[config.mk]
export PLATFORM = ihp-sg13g2
export DESIGN_NAME = pixel_packetizer
export DESIGN_NICKNAME = d
export VERILOG_FILES = /design/src/rtl/pixel_packetizer_pkg.sv /design/src/rtl/pixel_packetizer_skid.sv /design/src/rtl/pixel_packetizer.sv
export SDC_FILE = /design/constraint.sdc
export NUM_CORES = 1
export LEC_CHECK = 0
export ABC_CLOCK_PERIOD_IN_PS = 1200
export BUFFER_PORTS_ARGS = -buffer_cell sg13g2_buf_2
export CORE_ASPECT_RATIO = 1.5
export CORE_MARGIN = 17
export CORE_UTILIZATION = 25
export CTS_CLUSTER_SIZE = 6
export DETAILED_ROUTE_END_ITERATION = 16
export PLACE_DENSITY = 0.51
export SLEW_MARGIN = 20
export SYNTH_ARGS = -nofsm -noshare
export SYNTH_HDL_FRONTEND = slang
export SYNTH_HIERARCHICAL = 1
export SYNTH_SLANG_ARGS = --single-unit
[constraint.sdc]
create_clock -name clk -period 1.2 [get_ports clk]
set_clock_uncertainty 0.05 [all_clocks]
set_input_delay 0 -clock clk [delete_from_list [all_inputs] [get_ports clk]]
set_output_delay 0 -clock clk [all_outputs]
set_load 0.005 [all_outputs]
[src/rtl/pixel_packetizer_pkg.sv]
// Shared packet layout and mesh constants for the pixel ingress stage.
package pixel_packetizer_pkg;

    localparam int DATA_W = 8;
    localparam int X_SIZE = 1;
    localparam int Y_SIZE = 1;
    localparam int ID_W   = 18;

    // Node (0,0) hosts the host interface and never receives pixels.
    localparam int HOST_X = 0;
    localparam int HOST_Y = 0;

    localparam int PIX_LSB = 0;

    function automatic int pkt_width(int id_w, int y_s, int x_s, int d_w);
        return id_w + y_s + x_s + d_w;
    endfunction

    function automatic int dest_x_lsb(int d_w);
        return PIX_LSB + d_w;
    endfunction

    function automatic int dest_y_lsb(int d_w, int x_s);
        return PIX_LSB + d_w + x_s;
    endfunction

    function automatic int pixel_id_msb(int id_w, int y_s, int x_s, int d_w);
        return pkt_width(id_w, y_s, x_s, d_w) - 1;
    endfunction

endpackage

[src/rtl/pixel_packetizer_skid.sv]
// Two-entry FIFO whose upstream ready is a flop, so the
// downstream ready never reaches the upstream port combinationally.
module skid_buffer2 #(
    parameter int W = 8
) (
    input  logic         clk,
    input  logic         rst,
    input  logic         push_i,
    input  logic         pop_i,
    input  logic         stop_i,
    input  logic [W-1:0] din_i,
    output logic [W-1:0] dout_o,
    output logic         valid_o,
    output logic         ready_o
);

    logic [W-1:0] mem_q [2];
    logic [1:0]   cnt_q, cnt_d;
    logic         rd_q, rd_d;
    logic         wr_q, wr_d;
    logic         ready_q, ready_d;
    logic         do_push, do_pop;

    always_comb begin
        do_push = push_i && (cnt_q != 2'd2);
        do_pop  = pop_i && (cnt_q != 2'd0);
        rd_d    = rd_q ^ do_pop;
        wr_d    = wr_q ^ do_push;
        cnt_d   = cnt_q + {1'b0, do_push} - {1'b0, do_pop};
        // Only re-offer a slot that is certain to be free next cycle.
        ready_d = (cnt_d != 2'd2) && !stop_i;
    end

    always_ff @(posedge clk) begin
        if (rst) begin
            mem_q[0] <= '0;
            mem_q[1] <= '0;
            cnt_q    <= 2'd0;
            rd_q     <= 1'b0;
            wr_q     <= 1'b0;
            ready_q  <= 1'b0;
        end else begin
            if (do_push) begin
                mem_q[wr_q] <= din_i;
            end
            cnt_q   <= cnt_d;
            rd_q    <= rd_d;
            wr_q    <= wr_d;
            ready_q <= ready_d;
        end
    end

    assign dout_o  = mem_q[rd_q];
    assign valid_o = (cnt_q != 2'd0);
    assign ready_o = ready_q;

endmodule

[src/rtl/pixel_packetizer.sv]
// Tags host pixel bytes with a round-robin PE destination and a
// frame-relative index, and injects one NoC packet per pixel.
module pixel_packetizer
    import pixel_packetizer_pkg::*;
#(
    parameter int X          = 2,
    parameter int Y          = 2,
    parameter int data_width = DATA_W,
    parameter int x_size     = X_SIZE,
    parameter int y_size     = Y_SIZE,
    parameter int id_width   = ID_W,
    parameter int PIXELS     = 262144
) (
    input  logic                  clk,
    input  logic                  rst,
    input  logic                  i_valid_pci,
    input  logic [data_width-1:0] i_data_pci,
    output logic                  o_ready_pci,
    output logic                  o_valid,
    output logic [pkt_width(id_width, y_size, x_size, data_width)-1:0] o_data,
    input  logic                  i_ready,
    input  logic                  i_restart,
    output logic                  o_done
);

    localparam int PW    = pkt_width(id_width, y_size, x_size, data_width);
    localparam int START = HOST_Y * X + HOST_X + 1;

    localparam logic [x_size-1:0]   SX   = x_size'(START % X);
    localparam logic [y_size-1:0]   SY   = y_size'(START / X);
    localparam logic [x_size-1:0]   XL   = x_size'(X - 1);
    localparam logic [y_size-1:0]   YL   = y_size'(Y - 1);
    localparam logic [id_width-1:0] LAST = id_width'(PIXELS - 1);

    logic [x_size-1:0]   dx_q, dx_d;
    logic [y_size-1:0]   dy_q, dy_d;
    logic [id_width-1:0] id_q, id_d;
    logic                complete_q, complete_d;
    logic                accept, pop, rearm;
    logic [PW-1:0]       pkt;

    assign accept = i_valid_pci && o_ready_pci;
    assign pop    = o_valid && i_ready;
    assign rearm  = i_restart && o_done;
    assign pkt    = {id_q, dy_q, dx_q, i_data_pci};

    always_comb begin
        dx_d       = dx_q;
        dy_d       = dy_q;
        id_d       = id_q;
        complete_d = complete_q;
        if (accept) begin
            id_d = id_q + id_width'(1);
            if (id_q == LAST) begin
                complete_d = 1'b1;
            end
            // Row-major walk; wrapping lands past the host node.
            if (dx_q == XL) begin
                if (dy_q == YL) begin
                    dx_d = SX;
                    dy_d = SY;
                end else begin
                    dx_d = '0;
                    dy_d = dy_q + y_size'(1);
                end
            end else begin
                dx_d = dx_q + x_size'(1);
            end
        end
        if (rearm) begin
            complete_d = 1'b0;
            id_d       = '0;
            dx_d       = SX;
            dy_d       = SY;
        end
    end

    always_ff @(posedge clk) begin
        if (rst) begin
            dx_q       <= SX;
            dy_q       <= SY;
            id_q       <= '0;
            complete_q <= 1'b0;
        end else begin
            dx_q       <= dx_d;
            dy_q       <= dy_d;
            id_q       <= id_d;
            complete_q <= complete_d;
        end
    end

    skid_buffer2 #(
        .W(PW)
    ) u_skid (
        .clk     (clk),
        .rst     (rst),
        .push_i  (accept),
        .pop_i   (pop),
        .stop_i  (complete_d),
        .din_i   (pkt),
        .dout_o  (o_data),
        .valid_o (o_valid),
        .ready_o (o_ready_pci)
    );

    assign o_done = complete_q && !o_valid;

endmodule
==> flow_summary.yaml, run 1 <==
outcome:
  status: "finished with violations"
  violations: "fanout limit"
drt:
  drt_first_pass_iters: 4
  routed_wl_um: 13400
  drt-initial-drc-count: 77
  post_drt_wl_per_cell_um: 22.3
  drt-vias-per-instance: 5.13
  wl_metal2_um: 8060
  detail-route-antenna-nets: 0
  wl_metal3_um: 5220
  dr_wl_metal4_um: 71
  drc: 0
  dr_total_vias: 3070
global_route:
  track_usage_pct: 4.39
  grt_pass1_wl_um: 21600
  grt_max_degree: 17
  antenna_found_initial: 0
  grt_pass1_vias: 3321
  overflow: 0
timing:
  max_slew_margin_pct: 90.9
  finalHoldViolations: 0
  grt_setup_unrepaired: "no"
  period_share_pct: 93.5
  drv_fanout: 1
  tightest_slew_ns: 0.227
  clock.fmax_mhz: 891
  setup_violations: 0
  slew_violations: 0
  fin_crit_ns: 1.12
  fin_tns_setup_ns: 0
power_and_ir_drop:
  p_sw_share_pct: 15.5
  leakage_nw: 1310
  pwr-share-clk_pct: 41.7
  peakVddDrop_mv: 10.1
  p_sw_w: 0.00110
  pwr-share-comb_pct: 5.1
  intPower_w: 0.00598
  seqPwrFrac_pct: 53.3
  cellPowerDensity_mw_per_mm2: 702
logic_synthesis:
  yosys.area.top_type: "dfrbpq_1"
  ys_warn_count: 4
  syn_area_per_cell_um2: 19.7
  synth.cell_area_mm2: 0.00768
  synth_compound_area_share_pct: 3.09
  yosys-top-cells-count: "mux2_1 (87), nor2b_1 (85), dfrbpq_1 (82), nor2_1 (21), a21oi_1 (13)"
  ys_seq_area_share_pct: 52.3
  synth_comb_area_leader: "multiplexers"
  synthTopCellsByArea: "dfrbpq_1 (52%), mux2_1 (21%), nor2b_1 (10%), nor2_1 (2.0%), a21oi_1 (1.5%)"
  ys_types: 29
  yosysTopAreaCellShare_pct: 52.3
  synth_cells: 389
  postSynthRegisterBits: 82
  synthFlopType: "dfrbpq_1"
  yosys-mux-area-fraction_pct: 20.6
  yosys.area_share.xor_xnor_pct: 2.27
  yosysMostFrequentCell: "mux2_1"
  synth-simple-area-share_pct: 18.4
critical_path:
  r2r_end: "id_q[14]$_SDFFE_PP0P_"
  worstPathRequired_ns: 1.33
  crit_family: "simple AND/OR/NAND/NOR gates"
  worst_setup_path_end_kind: "register"
  worstSetupPathType: "register to register"
  crit_fanout: 5
  arrival_ns: 1.26
  r2r_setup_slack_ns: 0.08
  path_buf_inv: 2
  startpoint_type: "register"
  crit_chain: "nand4_1 > buf_1 > nor3_2 > buf_2 > nand3_1 > mux2_1"
  ff2ff_path_depth: 6
  r2r_start: "id_q[2]$_SDFFE_PP0P_"
  slowest_delay_ns: 0.21
  crit_cells: 6
  critPathSlowestCell: "dfrbpq_1"
floorplan:
  initial_core_util_pct: 25.5
  taps: 0
  num_rows: 56
  die_area_mm2: 0.0440
  coreArea_mm2: 0.0302
  die_y_um: 249
  ios: 44
  die_x_um: 177
cts:
  cts_buffer_depth: 2
  cts_sinks: 82
  cts_made_buffers: 17
  h-tree-depth: 4
  clkTransAtPathRegs_ns: 0.03
  root_buffer: "buf_8"
  insertion_delay_ns: 0.30
  tritoncts: "built"
final_layout:
  design_area_mm2: 0.0101
  finish.utilization_pct: 33.4
  drive_gt1_share_pct: 14.5
  fillers: 1960
  nNetsFinal: 599
  area_growth_pct: 31.3
  diodes: 0
min_path:
  min_to: "u_skid/ready_o$_SDFF_PP0_"
  holdPathStages: 4
  hp-start: "i_ready"
  hold_path.class: "input pin to register"
placement:
  placed_area_mm2: 0.00905
  gp_congestion: 0.457
  hpwl_um: 10400
  port_buffers: 43
run:
  drv_cap: 0
-- layer usage --
layer / GRT usage, % / part of all wire, %
Metal2: 12.0 / 60
Metal3: 6.17 / 39
Metal4: 0 / 0.53
Metal5: 0 / 0.052
-- state kept, by name, indices dropped and copies added (netlist names) --
signal          cells
u_skid/cnt_q        2
dy_q                1
u_skid/wr_q         1
u_skid/ready_o      1
id_q               18
complete_q          1
u_skid/rd_q         1
dx_q                1
u_skid/mem_q       56
-- worst max path at each step --
stage,startpoint,to,slack (ns)
floorplan,u_skid/ready_o$_SDFF_PP0_,id_q[17]$_SDFFE_PP0P_,0.09
global placement,u_skid/cnt_q[0]$_SDFF_PP0_,id_q[12]$_SDFFE_PP0P_,0.07
detailed placement,u_skid/cnt_q[0]$_SDFF_PP0_,id_q[12]$_SDFFE_PP0P_,0.04
CTS,u_skid/cnt_q[0]$_SDFF_PP0_,id_q[15]$_SDFFE_PP0P_,0.01
global route,id_q[1]$_SDFFE_PP0P_,id_q[14]$_SDFFE_PP0P_,0.003
finish,id_q[2]$_SDFFE_PP0P_,id_q[14]$_SDFFE_PP0P_,0.08
-- power by group through the flow --
stage	clock (W)	sequential, W	combinational [W]
floorplan	0	0.00380	0.000221
global placement	0	0.00380	0.000336
detailed placement	0	0.00380	0.000338
CTS	0.00302	0.00377	0.000360
global route	0.00314	0.00377	0.000398
finish	0.00295	0.00377	0.000359
-- worst min-delay path: stages --
cell	delay, ns
buf_2	0.06
and2_1	0.14
o21ai_1	0.12
a21oi_1	0.03
-- layout by cell type, fill, tap and decap left out, types with 7 or more instances in the layout --
cell type,instances
xor2_1,7
inv_1,20
nor2b_1,84
nor2_1,21
buf_1,48
tiehi,82
buf_16,16
buf_8,8
dlygate4sd3_1,10
mux2_1,87
dfrbpq_1,81
buf_2,52
nand4_1,7
o21ai_1,9
nand3_1,10
a21oi_1,11
-- layout make-up --
class | count | area, um^2 | share of cell area, %
flip-flops and latches | 82 | 4020 | 39.9
multi-input cells | 277 | 3420 | 33.9
repair buffers | 120 | 1190 | 11.8
tie cells | 82 | 595 | 5.90
inverters | 6 | 32.7 | 0.324
clock buffers | 17 | 749 | 7.43
clock inverters | 14 | 76.2 | 0.756
-- repair_timing --
item                                    CTS  global route
setup buffers                             0             2
hold buffers                             10             0
resized for setup                         2             7
pin swaps                                 0             2
hold endpoints to repair                 18             0
endpoints found under the setup margin    2            16
-- metrics by stage --
| stage | hold slack (ns) | total power (W) | instances | setup slack, ns |
|---|---|---|---|---|
| after floorplan | 0.129 | 0.00402 | 469 | 0.0924 |
| after global placement | 0.228 | 0.00414 | 555 | 0.0668 |
| after detailed placement | 0.229 | 0.00414 | 555 | 0.0379 |
| after CTS | 0.0129 | 0.00715 | 596 | 0.0127 |
| after global routing | 0.0372 | 0.00731 | 598 | 0.00332 |
| final | 0.0326 | 0.00708 | 598 | 0.0781 |
-- cells by family after synthesis --
kind of cell | count (synthesis)
other | 2
multiplexers | 87
XOR/XNOR | 12
AO/OA/AOI/OAI | 25
flip-flops | 82
AND/OR/NAND/NOR | 153
buffers and inverters | 28
Note: power is estimated with default switching activity, not from simulation.
==> run 2: changes to the inputs <==
--- a/config.mk
+++ b/config.mk
@@ -6,13 +6,13 @@
 export NUM_CORES = 1
 export LEC_CHECK = 0
 export ABC_CLOCK_PERIOD_IN_PS = 1200
-export BUFFER_PORTS_ARGS = -buffer_cell sg13g2_buf_2
 export CORE_ASPECT_RATIO = 1.5
 export CORE_MARGIN = 17
 export CORE_UTILIZATION = 25
 export CTS_CLUSTER_SIZE = 6
 export DETAILED_ROUTE_END_ITERATION = 16
-export PLACE_DENSITY = 0.51
+export DONT_BUFFER_PORTS = 1
+export PLACE_DENSITY = 0.49
 export SLEW_MARGIN = 20
 export SYNTH_ARGS = -nofsm -noshare
 export SYNTH_HDL_FRONTEND = slang
==> flow_summary.yaml, run 2 (synthesis gave the netlist of run 1 again) <==
timing:
  fin_tns_setup_ns: 0
  holdWs_ns: -0.0207
  grt_setup_unrepaired: "no"
  setup_violations: 0
  tightest_slew_ns: 0.225
  clock.fmax_mhz: 881
  fin_crit_ns: 1.13
  slew_violations: 0
  finalHoldViolations: 1
  period_share_pct: 94.6
  drv_fanout: 1
  max_slew_margin_pct: 91.0
drt:
  routed_wl_um: 14900
  wl_metal3_um: 5960
  wl_metal2_um: 8900
  detail-route-antenna-nets: 0
  post_drt_wl_per_cell_um: 24.7
  drt_first_pass_iters: 4
  dr_total_vias: 3147
  drt-initial-drc-count: 89
  dr_wl_metal4_um: 81
  drt-vias-per-instance: 5.19
  drc: 0
global_route:
  grt_pass1_vias: 3407
  grt_pass1_wl_um: 23500
  antenna_found_initial: 0
  grt-busiest-layer: "Metal2"
  grtUsagemetal4_pct: 0
  grt_max_degree: 62
  metal3_usage_pct: 7.10
  track_usage_pct: 4.81
  gr-usage-metal2_pct: 12.7
  overflow: 0
cts:
  root_buffer: "buf_8"
  cts_buffer_depth: 2
  h-tree-depth: 4
  clkTransAtPathRegs_ns: 0.03
  tritoncts: "built"
  insertion_delay_ns: 0.29
  cts_made_buffers: 17
  cts_sinks: 82
final_layout:
  nNetsFinal: 607
  area_growth_pct: 38.7
  design_area_mm2: 0.0107
  layout_commonest_cell: "mux2_1"
  reg_top3: "u_skid/mem_q: 56 flops, id_q: 18 flops, u_skid/cnt_q: 2 flops"
  diodes: 0
  top_register: "u_skid/mem_q"
  finish.utilization_pct: 35.3
  largest_reg_flops: 56
  final_cell_mix: "mux2_1 (87), nor2b_1 (85), tiehi (82), dfrbpq_1 (78), dlygate4sd3_1 (73)"
  drive_gt1_share_pct: 7.43
outcome:
  violations: "hold timing, fanout limit"
  status: "finished with violations"
critical_path:
  worstPathRequired_ns: 1.32
  crit_chain: "or2_1 > nor2b_1 > a21o_1 > dlygate4sd3_1 > nor2_1"
  path_buf_inv: 1
  worst_setup_path_end_kind: "register"
  crit_family: "buffers and inverters"
  crit_fanout: 4
  worstSetupPathType: "register to register"
  critPathSlowestCell: "dlygate4sd3_1"
  startpoint_type: "register"
  slowest_delay_ns: 0.38
  arrival_ns: 1.26
placement:
  hpwl_um: 9640
  gp_congestion: 0.461
  placed_area_mm2: 0.00856
  port_buffers: 0
power_and_ir_drop:
  cellPowerDensity_mw_per_mm2: 663
  leakage_nw: 1290
  finalPower_w: 0.00707
  peakVddDrop_mv: 11.1
floorplan:
  die_x_um: 177
  die_area_mm2: 0.0440
  ios: 44
  initial_core_util_pct: 25.5
  num_rows: 56
  taps: 0
  die_y_um: 249
  coreArea_mm2: 0.0302
min_path:
  hold_path.class: "input pin to register"
run:
  drv_cap: 0
[run 2: cell types whose count changed in the layout (fill, tap and decap cells not counted), sizes merged]
cell	delta
dlygate4sd3	+63
buf	-55
[run 2: per-stage QoR]
step                cells  setup slack [ns]
finish                606            0.0652
floorplan             469            0.0924
global route          606           0.00500
CTS                   598            0.0294
detailed placement    494            0.0622
global placement      494            0.0540
[run 2: tightest hold or removal path: stages]
cell	delay, ns
nand4_1	0.04
buf_2	0.10
nor2_1	0.05
xnor2_1	0.07
nor2_1	0.03
[run 2: area by class of cell]
| type | instances | area (um^2) |
|---|---|---|
| fillers | 1927 | 19500 |
| flip-flops and latches | 82 | 4020 |
| multi-input cells | 277 | 3400 |
| repair buffers | 128 | 1780 |
| clock buffers | 17 | 749 |
| tie cells | 82 | 595 |
| clock inverters | 14 | 76.2 |
| inverters | 6 | 32.7 |
[run 2: per-layer routing]
metal   vias up  part of all wire, %
Metal3       24                   40
Metal2     1390                   60
Metal4        0                 0.54
Metal5        -                    0
Metal1     1733                    -
[run 2: final timing paths]
check	from	depth (start not counted)	end	slack, ns
max reg2reg	u_skid/cnt_q[0]$_SDFF_PP0_	5	complete_q$_SDFF_PP0_	0.07
min	i_valid_pci	5	id_q[6]$_SDFFE_PP0P_	-0.02
min reg2reg	dy_q$_SDFFE_PP0P_	2	dy_q$_SDFFE_PP0P_	0.26
max	u_skid/cnt_q[0]$_SDFF_PP0_	5	complete_q$_SDFF_PP0_	0.07
[run 2: where the power goes]
group | total, W | internal [W] | switching (W)
Combinational | 0.000344 | 0.000198 | 0.000147
Sequential | 0.00378 | 0.00376 | 0.0000193
Clock | 0.00294 | 0.00203 | 0.000915
Total | 0.00707 | 0.00598 | 0.00108
[run 2: timing repair]
action                                  CTS  global route
pin swaps                                 0             2
hold buffers                             73             0
setup buffers                             0             3
gates cloned                              0             0
resized for setup                         2             6
endpoints found under the setup margin    9            14
hold endpoints to repair                 67             0
